### config.mk
export PLATFORM = asap7
export DESIGN_NAME = hpu_cfg_master
export DESIGN_NICKNAME = d
export VERILOG_FILES = /design/src/rtl/hpu_cfg_master.sv
export SDC_FILE = /design/constraint.sdc
export NUM_CORES = 1
export LEC_CHECK = 0
export BUFFER_PORTS_ARGS = -buffer_cell BUFx2_ASAP7_75t_R
export CORE_UTILIZATION = 45
export CORNER = BC
export DETAILED_ROUTE_END_ITERATION = 12
export GPL_TIMING_DRIVEN = 0
export HOLD_SLACK_MARGIN = 3.0
export PLACE_DENSITY = 0.72
export SLEW_MARGIN = 20
export SYNTH_ARGS = -nofsm -noshare
export SYNTH_HDL_FRONTEND = slang
export SYNTH_SLANG_ARGS = --single-unit
### constraint.sdc
# times in ps, capacitances in fF
create_clock -name clk -period 240 [get_ports clk]
set_input_delay 12 -clock clk [delete_from_list [all_inputs] [get_ports clk]]
set_output_delay 12 -clock clk [all_outputs]
set_load 5 [all_outputs]
### src/rtl/hpu_cfg_master.sv
// AXI-Lite initiator that programs the HPU control register file and runs one job start.
// Define HPU_CFG_READBACK_EN to read back and verify each job-parameter write.
module hpu_cfg_master #(
   parameter logic [31:0] BASE_ADDR = 32'h0000_0000,
   parameter logic [15:0] POLL_MAX  = 16'd65535
) (
   input  logic        clk,
   input  logic        rst,
   input  logic        start,
   input  logic [19:0] cfg_addr_j,
   input  logic [19:0] cfg_addr_i,
   input  logic [4:0]  cfg_remainder,
   input  logic [15:0] cfg_item_num,
   output logic        busy,
   output logic        done,
   output logic        error,
   output logic [1:0]  err_code,
   output logic [31:0] M_AXI_AWADDR,
   output logic        M_AXI_AWVALID,
   input  logic        M_AXI_AWREADY,
   output logic [31:0] M_AXI_WDATA,
   output logic [3:0]  M_AXI_WSTRB,
   output logic        M_AXI_WVALID,
   input  logic        M_AXI_WREADY,
   input  logic [1:0]  M_AXI_BRESP,
   input  logic        M_AXI_BVALID,
   output logic        M_AXI_BREADY,
   output logic [31:0] M_AXI_ARADDR,
   output logic        M_AXI_ARVALID,
   input  logic        M_AXI_ARREADY,
   input  logic [31:0] M_AXI_RDATA,
   input  logic [1:0]  M_AXI_RRESP,
   input  logic        M_AXI_RVALID,
   output logic        M_AXI_RREADY
);

   typedef enum logic [2:0] {
      IDLE,
      WR_REQ,
      WR_RESP,
      RD_REQ,
      RD_RESP,
      NEXT,
      DONE,
      ERR
   } state_t;

   localparam logic [1:0] ERR_RESP     = 2'b01;
   localparam logic [1:0] ERR_TIMEOUT  = 2'b10;
   localparam logic [1:0] ERR_READBACK = 2'b11;
   localparam logic [2:0] STEP_POLL    = 3'd6;
   localparam logic [2:0] STEP_RUN     = 3'd7;

   state_t      state_q, state_d;
   logic [2:0]  step_q, step_d;
   logic        req_sent_q, req_sent_d;
   logic        aw_done_q, aw_done_d;
   logic        w_done_q, w_done_d;
   logic [15:0] poll_cnt_q, poll_cnt_d;
   logic [19:0] addr_j_q, addr_j_d;
   logic [19:0] addr_i_q, addr_i_d;
   logic [4:0]  remainder_q, remainder_d;
   logic [15:0] item_num_q, item_num_d;
   logic [31:0] awaddr_q, awaddr_d;
   logic        awvalid_q, awvalid_d;
   logic [31:0] wdata_q, wdata_d;
   logic        wvalid_q, wvalid_d;
   logic        bready_q, bready_d;
   logic [31:0] araddr_q, araddr_d;
   logic        arvalid_q, arvalid_d;
   logic        rready_q, rready_d;
   logic        busy_q, busy_d;
   logic        done_q, done_d;
   logic        error_q, error_d;
   logic [1:0]  err_code_q, err_code_d;

   logic [7:0]  cur_off;
   logic [31:0] cur_wdata;
   logic        aw_fin;
   logic        w_fin;
   logic [16:0] poll_next;
   logic        rb_match;
   logic        rdata_unused;

   // Register offset and write payload for the current step of the job sequence.
   always_comb begin
      cur_off   = 8'h00;
      cur_wdata = 32'd0;
      case (step_q)
         3'd1: begin cur_off = 8'h04; cur_wdata = {12'd0, addr_j_q};    end
         3'd2: begin cur_off = 8'h08; cur_wdata = {12'd0, addr_i_q};    end
         3'd3: begin cur_off = 8'h0C; cur_wdata = {27'd0, remainder_q}; end
         3'd4: begin cur_off = 8'h10; cur_wdata = {16'd0, item_num_q};  end
         3'd5: begin cur_off = 8'h00; cur_wdata = 32'd1;                end
         3'd7: begin cur_off = 8'h00; cur_wdata = 32'd2;                end
         default: begin cur_off = 8'h00; cur_wdata = 32'd0;             end
      endcase
   end

`ifdef HPU_CFG_READBACK_EN
   always_comb begin
      rb_match = 1'b1;
      case (step_q)
         3'd1:    rb_match = (M_AXI_RDATA[19:0] == addr_j_q);
         3'd2:    rb_match = (M_AXI_RDATA[19:0] == addr_i_q);
         3'd3:    rb_match = (M_AXI_RDATA[4:0]  == remainder_q);
         3'd4:    rb_match = (M_AXI_RDATA[15:0] == item_num_q);
         default: rb_match = 1'b1;
      endcase
   end
   assign rdata_unused = ^M_AXI_RDATA[31:20];
`else
   assign rb_match     = 1'b1;
   assign rdata_unused = ^M_AXI_RDATA[31:1];
`endif

   always_comb begin
      state_d     = state_q;
      step_d      = step_q;
      req_sent_d  = req_sent_q;
      aw_done_d   = aw_done_q;
      w_done_d    = w_done_q;
      poll_cnt_d  = poll_cnt_q;
      addr_j_d    = addr_j_q;
      addr_i_d    = addr_i_q;
      remainder_d = remainder_q;
      item_num_d  = item_num_q;
      awaddr_d    = awaddr_q;
      awvalid_d   = awvalid_q;
      wdata_d     = wdata_q;
      wvalid_d    = wvalid_q;
      bready_d    = bready_q;
      araddr_d    = araddr_q;
      arvalid_d   = arvalid_q;
      rready_d    = rready_q;
      busy_d      = busy_q;
      done_d      = 1'b0;
      error_d     = error_q;
      err_code_d  = err_code_q;
      aw_fin      = aw_done_q | (awvalid_q & M_AXI_AWREADY);
      w_fin       = w_done_q  | (wvalid_q  & M_AXI_WREADY);
      poll_next   = {1'b0, poll_cnt_q} + 17'd1;

      case (state_q)
         IDLE: begin
            if (start) begin
               addr_j_d    = cfg_addr_j;
               addr_i_d    = cfg_addr_i;
               remainder_d = cfg_remainder;
               item_num_d  = cfg_item_num;
               step_d      = 3'd0;
               poll_cnt_d  = 16'd0;
               req_sent_d  = 1'b0;
               busy_d      = 1'b1;
               error_d     = 1'b0;
               err_code_d  = 2'b00;
               state_d     = WR_REQ;
            end
         end

         WR_REQ: begin
            if (!req_sent_q) begin
               awaddr_d   = BASE_ADDR + {24'd0, cur_off};
               wdata_d    = cur_wdata;
               awvalid_d  = 1'b1;
               wvalid_d   = 1'b1;
               aw_done_d  = 1'b0;
               w_done_d   = 1'b0;
               req_sent_d = 1'b1;
            end else begin
               // Address and data channels retire independently of each other.
               if (awvalid_q && M_AXI_AWREADY) awvalid_d = 1'b0;
               if (wvalid_q && M_AXI_WREADY)   wvalid_d  = 1'b0;
               aw_done_d = aw_fin;
               w_done_d  = w_fin;
               if (aw_fin && w_fin) begin
                  req_sent_d = 1'b0;
                  bready_d   = 1'b1;
                  state_d    = WR_RESP;
               end
            end
         end

         WR_RESP: begin
            if (bready_q && M_AXI_BVALID) begin
               bready_d = 1'b0;
               if (M_AXI_BRESP != 2'b00) begin
                  state_d    = ERR;
                  busy_d     = 1'b0;
                  error_d    = 1'b1;
                  err_code_d = ERR_RESP;
`ifdef HPU_CFG_READBACK_EN
               end else if (step_q >= 3'd1 && step_q <= 3'd4) begin
                  state_d = RD_REQ;
`endif
               end else begin
                  state_d = NEXT;
               end
            end
         end

         RD_REQ: begin
            if (!req_sent_q) begin
               araddr_d   = BASE_ADDR + {24'd0, cur_off};
               arvalid_d  = 1'b1;
               req_sent_d = 1'b1;
            end else if (arvalid_q && M_AXI_ARREADY) begin
               arvalid_d  = 1'b0;
               req_sent_d = 1'b0;
               rready_d   = 1'b1;
               state_d    = RD_RESP;
            end
         end

         RD_RESP: begin
            if (rready_q && M_AXI_RVALID) begin
               rready_d = 1'b0;
               if (M_AXI_RRESP != 2'b00) begin
                  state_d    = ERR;
                  busy_d     = 1'b0;
                  error_d    = 1'b1;
                  err_code_d = ERR_RESP;
               end else if (step_q == STEP_POLL) begin
                  if (M_AXI_RDATA[0]) begin
                     // Counter saturates at the limit rather than wrapping.
                     if (poll_next >= {1'b0, POLL_MAX}) begin
                        poll_cnt_d = POLL_MAX;
                        state_d    = ERR;
                        busy_d     = 1'b0;
                        error_d    = 1'b1;
                        err_code_d = ERR_TIMEOUT;
                     end else begin
                        poll_cnt_d = poll_next[15:0];
                        state_d    = RD_REQ;
                     end
                  end else begin
                     state_d = NEXT;
                  end
               end else if (!rb_match) begin
                  state_d    = ERR;
                  busy_d     = 1'b0;
                  error_d    = 1'b1;
                  err_code_d = ERR_READBACK;
               end else begin
                  state_d = NEXT;
               end
            end
         end

         NEXT: begin
            if (step_q == STEP_RUN) begin
               done_d  = 1'b1;
               busy_d  = 1'b0;
               state_d = DONE;
            end else begin
               step_d     = step_q + 3'd1;
               req_sent_d = 1'b0;
               state_d    = ((step_q + 3'd1) == STEP_POLL) ? RD_REQ : WR_REQ;
            end
         end

         DONE: begin
            state_d = IDLE;
         end

         ERR: begin
            state_d = IDLE;
         end

         default: begin
            state_d = IDLE;
         end
      endcase
   end

   always_ff @(posedge clk) begin
      if (rst) begin
         state_q     <= IDLE;
         step_q      <= 3'd0;
         req_sent_q  <= 1'b0;
         aw_done_q   <= 1'b0;
         w_done_q    <= 1'b0;
         poll_cnt_q  <= 16'd0;
         addr_j_q    <= 20'd0;
         addr_i_q    <= 20'd0;
         remainder_q <= 5'd0;
         item_num_q  <= 16'd0;
         awaddr_q    <= 32'd0;
         awvalid_q   <= 1'b0;
         wdata_q     <= 32'd0;
         wvalid_q    <= 1'b0;
         bready_q    <= 1'b0;
         araddr_q    <= 32'd0;
         arvalid_q   <= 1'b0;
         rready_q    <= 1'b0;
         busy_q      <= 1'b0;
         done_q      <= 1'b0;
         error_q     <= 1'b0;
         err_code_q  <= 2'b00;
      end else begin
         state_q     <= state_d;
         step_q      <= step_d;
         req_sent_q  <= req_sent_d;
         aw_done_q   <= aw_done_d;
         w_done_q    <= w_done_d;
         poll_cnt_q  <= poll_cnt_d;
         addr_j_q    <= addr_j_d;
         addr_i_q    <= addr_i_d;
         remainder_q <= remainder_d;
         item_num_q  <= item_num_d;
         awaddr_q    <= awaddr_d;
         awvalid_q   <= awvalid_d;
         wdata_q     <= wdata_d;
         wvalid_q    <= wvalid_d;
         bready_q    <= bready_d;
         araddr_q    <= araddr_d;
         arvalid_q   <= arvalid_d;
         rready_q    <= rready_d;
         busy_q      <= busy_d;
         done_q      <= done_d;
         error_q     <= error_d;
         err_code_q  <= err_code_d;
      end
   end

   assign busy          = busy_q;
   assign done          = done_q;
   assign error         = error_q;
   assign err_code      = err_code_q;
   assign M_AXI_AWADDR  = awaddr_q;
   assign M_AXI_AWVALID = awvalid_q;
   assign M_AXI_WDATA   = wdata_q;
   assign M_AXI_WSTRB   = 4'hF;
   assign M_AXI_WVALID  = wvalid_q;
   assign M_AXI_BREADY  = bready_q;
   assign M_AXI_ARADDR  = araddr_q;
   assign M_AXI_ARVALID = arvalid_q;
   assign M_AXI_RREADY  = rready_q;

endmodule

# Yosys cells after proc, flatten, opt, wreduce, memory -nomap -nowiden
# Index checks and enable logic that the tools add are counted.
# totals
ff_bits,144
inputBits,105
out_inout_bits,110
word_cells,175
# classes
addsub,2
n_lt_le_gt_ge,1
eq_ne,34
muxes,78
bitwise,6
n_reduce_logical,32
# ops
cell,n
one-hot mux 20 bit (6 select lines),1
two-way mux 16 bit,6
two-way mux 3 bit,14
two-way mux 1 bit,37
one-hot mux 16 bit (2 select lines),1
equality test 3 bit (second input constant),9
!= test 2 bit (second input constant),13
one-hot mux 3 bit (7 select lines),1
two-way mux 2 bit,10
one-hot mux 5 bit (4 select lines),1
adder 16 x 1 -> 17 bit (second input constant),1
>= comparator 17 x 16 -> 1 bit (second input constant),1
equality test 3 x 2 -> 1 bit (second input constant),4
AND reduction 2 bit,6
nonzero test 2 bit,6
!= test 3 bit (second input constant),3
AND reduction 9 bit,1
one-hot mux 1 bit (4 select lines),2
AND reduction 4 bit,2
AND reduction 8 bit,1
nonzero test 4 bit,2
AND reduction 7 bit,1
equality test 3 x 1 -> 1 bit (second input constant),2
logical AND 1 bit,6
14 further kinds,22

# Longest topological paths before layout
# logic_depth
ltp_word,8
depth_mapped,9
ltp_nobuf,6

# Worst setup path after synthesis
# OpenSTA, ideal clock, no wires.
# synth_timing
path_type,flip-flop to flip-flop
startpoint,register poll_cnt_q[6]
endpoint,register state_q[2]
setup_time_ps,15.0
arrival_ps,215.7
t_required_ps,225.0
path_slack_ps,9.3
path_stages_with_launch,10
n_path_buf,3
synth_period_minus_slack_ps,230.7
path_cell_list,DFFHQNx1 -> BUFx6f -> OR4x1 -> OR4x1 -> BUFx6f -> OAI21x1 -> AND4x1 -> BUFx6f -> OA211x2 -> OA21x2
# synth_between
elab_chain_cells,8
# synth_rtl
item,line,source
start: declaration,59,"logic [15:0] poll_cnt_q, poll_cnt_d;"
start signal: assignment,306,poll_cnt_q <= poll_cnt_d;
adder 16 x 1 -> 17 bit,142,"poll_next = {1'b0, poll_cnt_q} + 17'd1;"
>= comparator 17 x 16 -> 1 bit,226,"if (poll_next >= {1'b0, POLL_MAX}) begin"
two-way mux 3 bit,226,
two-way mux 3 bit,224,if (M_AXI_RDATA[0]) begin
two-way mux 3 bit,223,end else if (step_q == STEP_POLL) begin
two-way mux 3 bit,218,if (M_AXI_RRESP != 2'b00) begin
two-way mux 3 bit,216,if (rready_q && M_AXI_RVALID) begin
one-hot mux 3 bit (7 select lines),144,case (state_q)
end signal: assignment,301,state_q <= state_d;
end: declaration,54,"state_t state_q, state_d;"
# No other way between the ends. The select of a mux whose other input is x is not followed.
# A chain may end at the register's enable or synchronous reset.

# Worst setup path in the final report
# layout_timing
startpoint,register poll_cnt_q[1]
endpoint,register state_q[2]
# The elaborated chain is that of the path after synthesis.

==> summary.md <==
| Metric | Value |
|---|---|
| Outcome | finished, final reports clean |
| Share of cells above drive strength 1 | 57.6% |
| Antenna Nets Post-Route | 0 |
| WP buf/inv | 3 |
| Max H-tree Level | 4 |
| Least-Margin Pin Slew | 61.6 ps |
| Die H | between 15 and 20 um |
| Routed WL | 2500 um |
| Global-route wire length before repair | approximately 3800 um |
| Req. time, crit path | 293 ps |
| Placed Cells | between 1000 and 1500 |
| Iter 0 DRT Violations | 242 |
| Class of the worst hold path | in2reg |
| CTS clk-pin slew, worst paths | approximately 14 ps |
| Seq/Total Area, Yosys | 38.0% |
| Crit-path max FO | 10 |
| Non-Filler Instances | 1315 |
| DRC | 0 |
| Area taken by multi-input logic gates | 45.0 um^2 |
| Highest-delay cell along the critical path | DFFHQNx1 |
| GP Congestion | 0.608 |
| Worst path arrival time | 288 ps |
| DR WL/cell | 1.90 um |
| Cell seen most often among critical-path stages | BUFx6f |
| R2R Path Start | poll_cnt_q[1] |
| Max Cap Violations | 0 |
| Final instance area | ~130 um^2 |
| Register bit total from synthesis | 122 |
| Drt pass-1 iters | 4 |
| IO Count | approximately 220 |
| Clock latency at the later pin of the worst-skew pair | 65 ps |
| Synth Instances | 748 |
| Total power divided by cell area | 29400 nW/um^2 |
| Tmin final | about 230 ps |
| Reg area | 35.6 um^2 |
| Ys async rst share | 0% |
| Period Utilization, post-route | just under 100% |
| Pin count of the biggest net entering global routing | 17 |
| Root buffer cell | BUFx4 |
| CTS max path bufs | 2 |
| RSZ-0062 raised after global routing | false |
| Synth Cell Area | 93.6 um^2 |
| HPWL Detailed | 1620 um |
| CP Capture Type | flip-flop |
| CTS tree | built |
| Static Leakage | between 80 and 90 nW |
| VDD IR max | around 10 mV |
| Top cells by count, synth | DFFHQNx1, BUFx2, OA211x2 |
| Initial Utilization | between 40 and 50% |
| Vias per cell | 6.52 |
| Most frequent cell after synthesis | DFFHQNx1 |
| Max stage delay on crit path | 38 ps |
| Placed cell area | 108 um^2 |
| Main area contributors after synthesis | DFFHQNx1, OA211x2, BUFx2, NAND2x1, INVx1 |
| Die extent in x | 16.4 um |
| Via count | 8580 |
| CP startpoint | poll_cnt_q[1] |
| Startpoint Class | flip-flop |
| Core Util, Final | between 60% and 70% |
| PortBufs | 108 |
| Synth warn | 1 |
| Mapped Avg Cell Area | 0.125 um^2 |
| Final hold violations | 0 |
| Critical hold path startpoint | cfg_item_num[9] |
| Final #Nets | 1301 |
| Core area | 206 um^2 |
| Global route total overflow | 0 |
| Worst path top cell family by delay | simple AND/OR/NAND/NOR gates |
| Slew headroom | 80.8% |
| WS Path Type | reg2reg |
| Netlist cell types | 38 |
| Max frequency | 4270 MHz |
| Synth area leader | DFFHQNx1 |
| DIE AREA | ~270 um^2 |
| Crit path cell chain | BUFx6f -> OR4x1 -> BUFx6f -> OR3x1 -> XNOR2x1 -> AND4x1 -> BUFx6f -> OA211x2 -> OA21x2 |
| # diodes | 0 |
| Vias in the first global route | 7916 |
| Post-synth top area share | 38.0% |
| Fin. max-slew vios | 0 |
| Setup violations, final | 0 |
| # fillers | between 900 and 1000 |
| Num Clock Sinks | around 120 |
| Syn-to-layout area delta | 42.9% |
| CTS Buf Count | 17 |
| Clock skew | roughly 7.4 ps |
| Global Route Usage Sum | 10.9% |
| Post-synth top flop | DFFHQNx1 |
| FP Rows | 53 |
[logic make-up after synthesis]
group,after synthesis,share of synthesized area [%]
AOI/OAI and AO/OA,215,28.0
and+or+nand+nor,205,19.7
buffers and inverters,203,14.1
DFF,122,38.0
other,2,0.0934
xor gates and xnor gates,1,0.187
[sequential cells by signal (all words and copies together), names as in the netlist, 3 cells and up]
name          count
M_AXI_ARADDR      3
M_AXI_AWADDR      3
M_AXI_WDATA      20
addr_i_q         20
addr_j_q         20
item_num_q       16
poll_cnt_q       16
remainder_q       5
state_q           3
step_q            3
[path summary, 6_finish.rpt]
kind	cells after the start	end	slack, ps
worst min-delay path	5	item_num_q[9]	4
worst max register to register	9	state_q[2]	6
worst min register to register	1	error	41
worst max-delay path	9	state_q[2]	6
[metrics by stage]
step / hold slack (ps) / setup slack (ps) / power (mW) / setup TNS [ps]
after global routing: 2.88 / 0.717 / 4.02 / 0
final: 4.40 / 5.84 / 3.93 / 0
after floorplan: 21.9 / 9.25 / 2.48 / 0
after CTS: 3.36 / 1.37 / 3.86 / 0
after global placement: 34.4 / -5.83 / 2.71 / -45.0
after detailed placement: 34.5 / -6.99 / 2.71 / -48.1
[where the power goes]
part / switching [mW] / total [mW] / internal, mW
logic: 0.870 / 1.67 / 0.801
clock network: 0.435 / 0.994 / 0.559
registers: 0.125 / 1.27 / 1.14
[worst register-to-register path, stage by stage, from the launching register on]
cell and delay [ps]:
DFFHQNx1 38, BUFx6f 17, OR4x1 30, BUFx6f 20, OR3x1 28, XNOR2x1 15, AND4x1 26, BUFx6f 16
OA211x2 22, OA21x2 15
[cell usage in the layout (no fill, tap or decap), drive strengths merged, types with 4 or more instances in the layout]
cell     instances
TIELO           70
NAND2           91
NOR2            15
AND3            12
AO22             4
OR4              8
OA211           96
OA22             9
AO32            10
OA222           13
AOI211           8
OR2             17
AO21            31
BUF            506
OA21            13
TIEHI            4
DFFHQN         122
AND2            17
OAI21            8
OR3             35
AOI21           13
INV             79
CKINVDC          7
[area by class of cell]
cell class,instances,area share (%)
Tap cell,106,2.31
Clock inverter,13,2.32
Buffer,130,7.60
Multi-Input combinational cell,421,33.6
Tie cell,74,2.42
Inverter,73,2.43
Sequential cell,122,26.6
Timing Repair Buffer,357,19.5
Clock buffer,19,3.17
[layer usage]
metal | global-route usage [%] | vias up | routed length [um] | part of all wire [%]
M6 | 0 | 0 | 0 | 0
M1 | - | 3360 | - | -
M3 | 22.9 | 625 | 1260 | 50
M7 | 0 | - | 0 | 0
M2 | 23.1 | 4451 | 840 | 34
M5 | 3.39 | 0 | 116 | 4.6
M4 | 3.71 | 144 | 291 | 12
[repair_timing]
action	4_1_cts	5_1_grt
hold endpoints to repair	86	33
setup buffers	1	5
setup endpoints to repair	9	40
gates resized for setup	3	11
pin swaps	0	3
hold buffers	210	33
(Power assumes the default switching activity.)
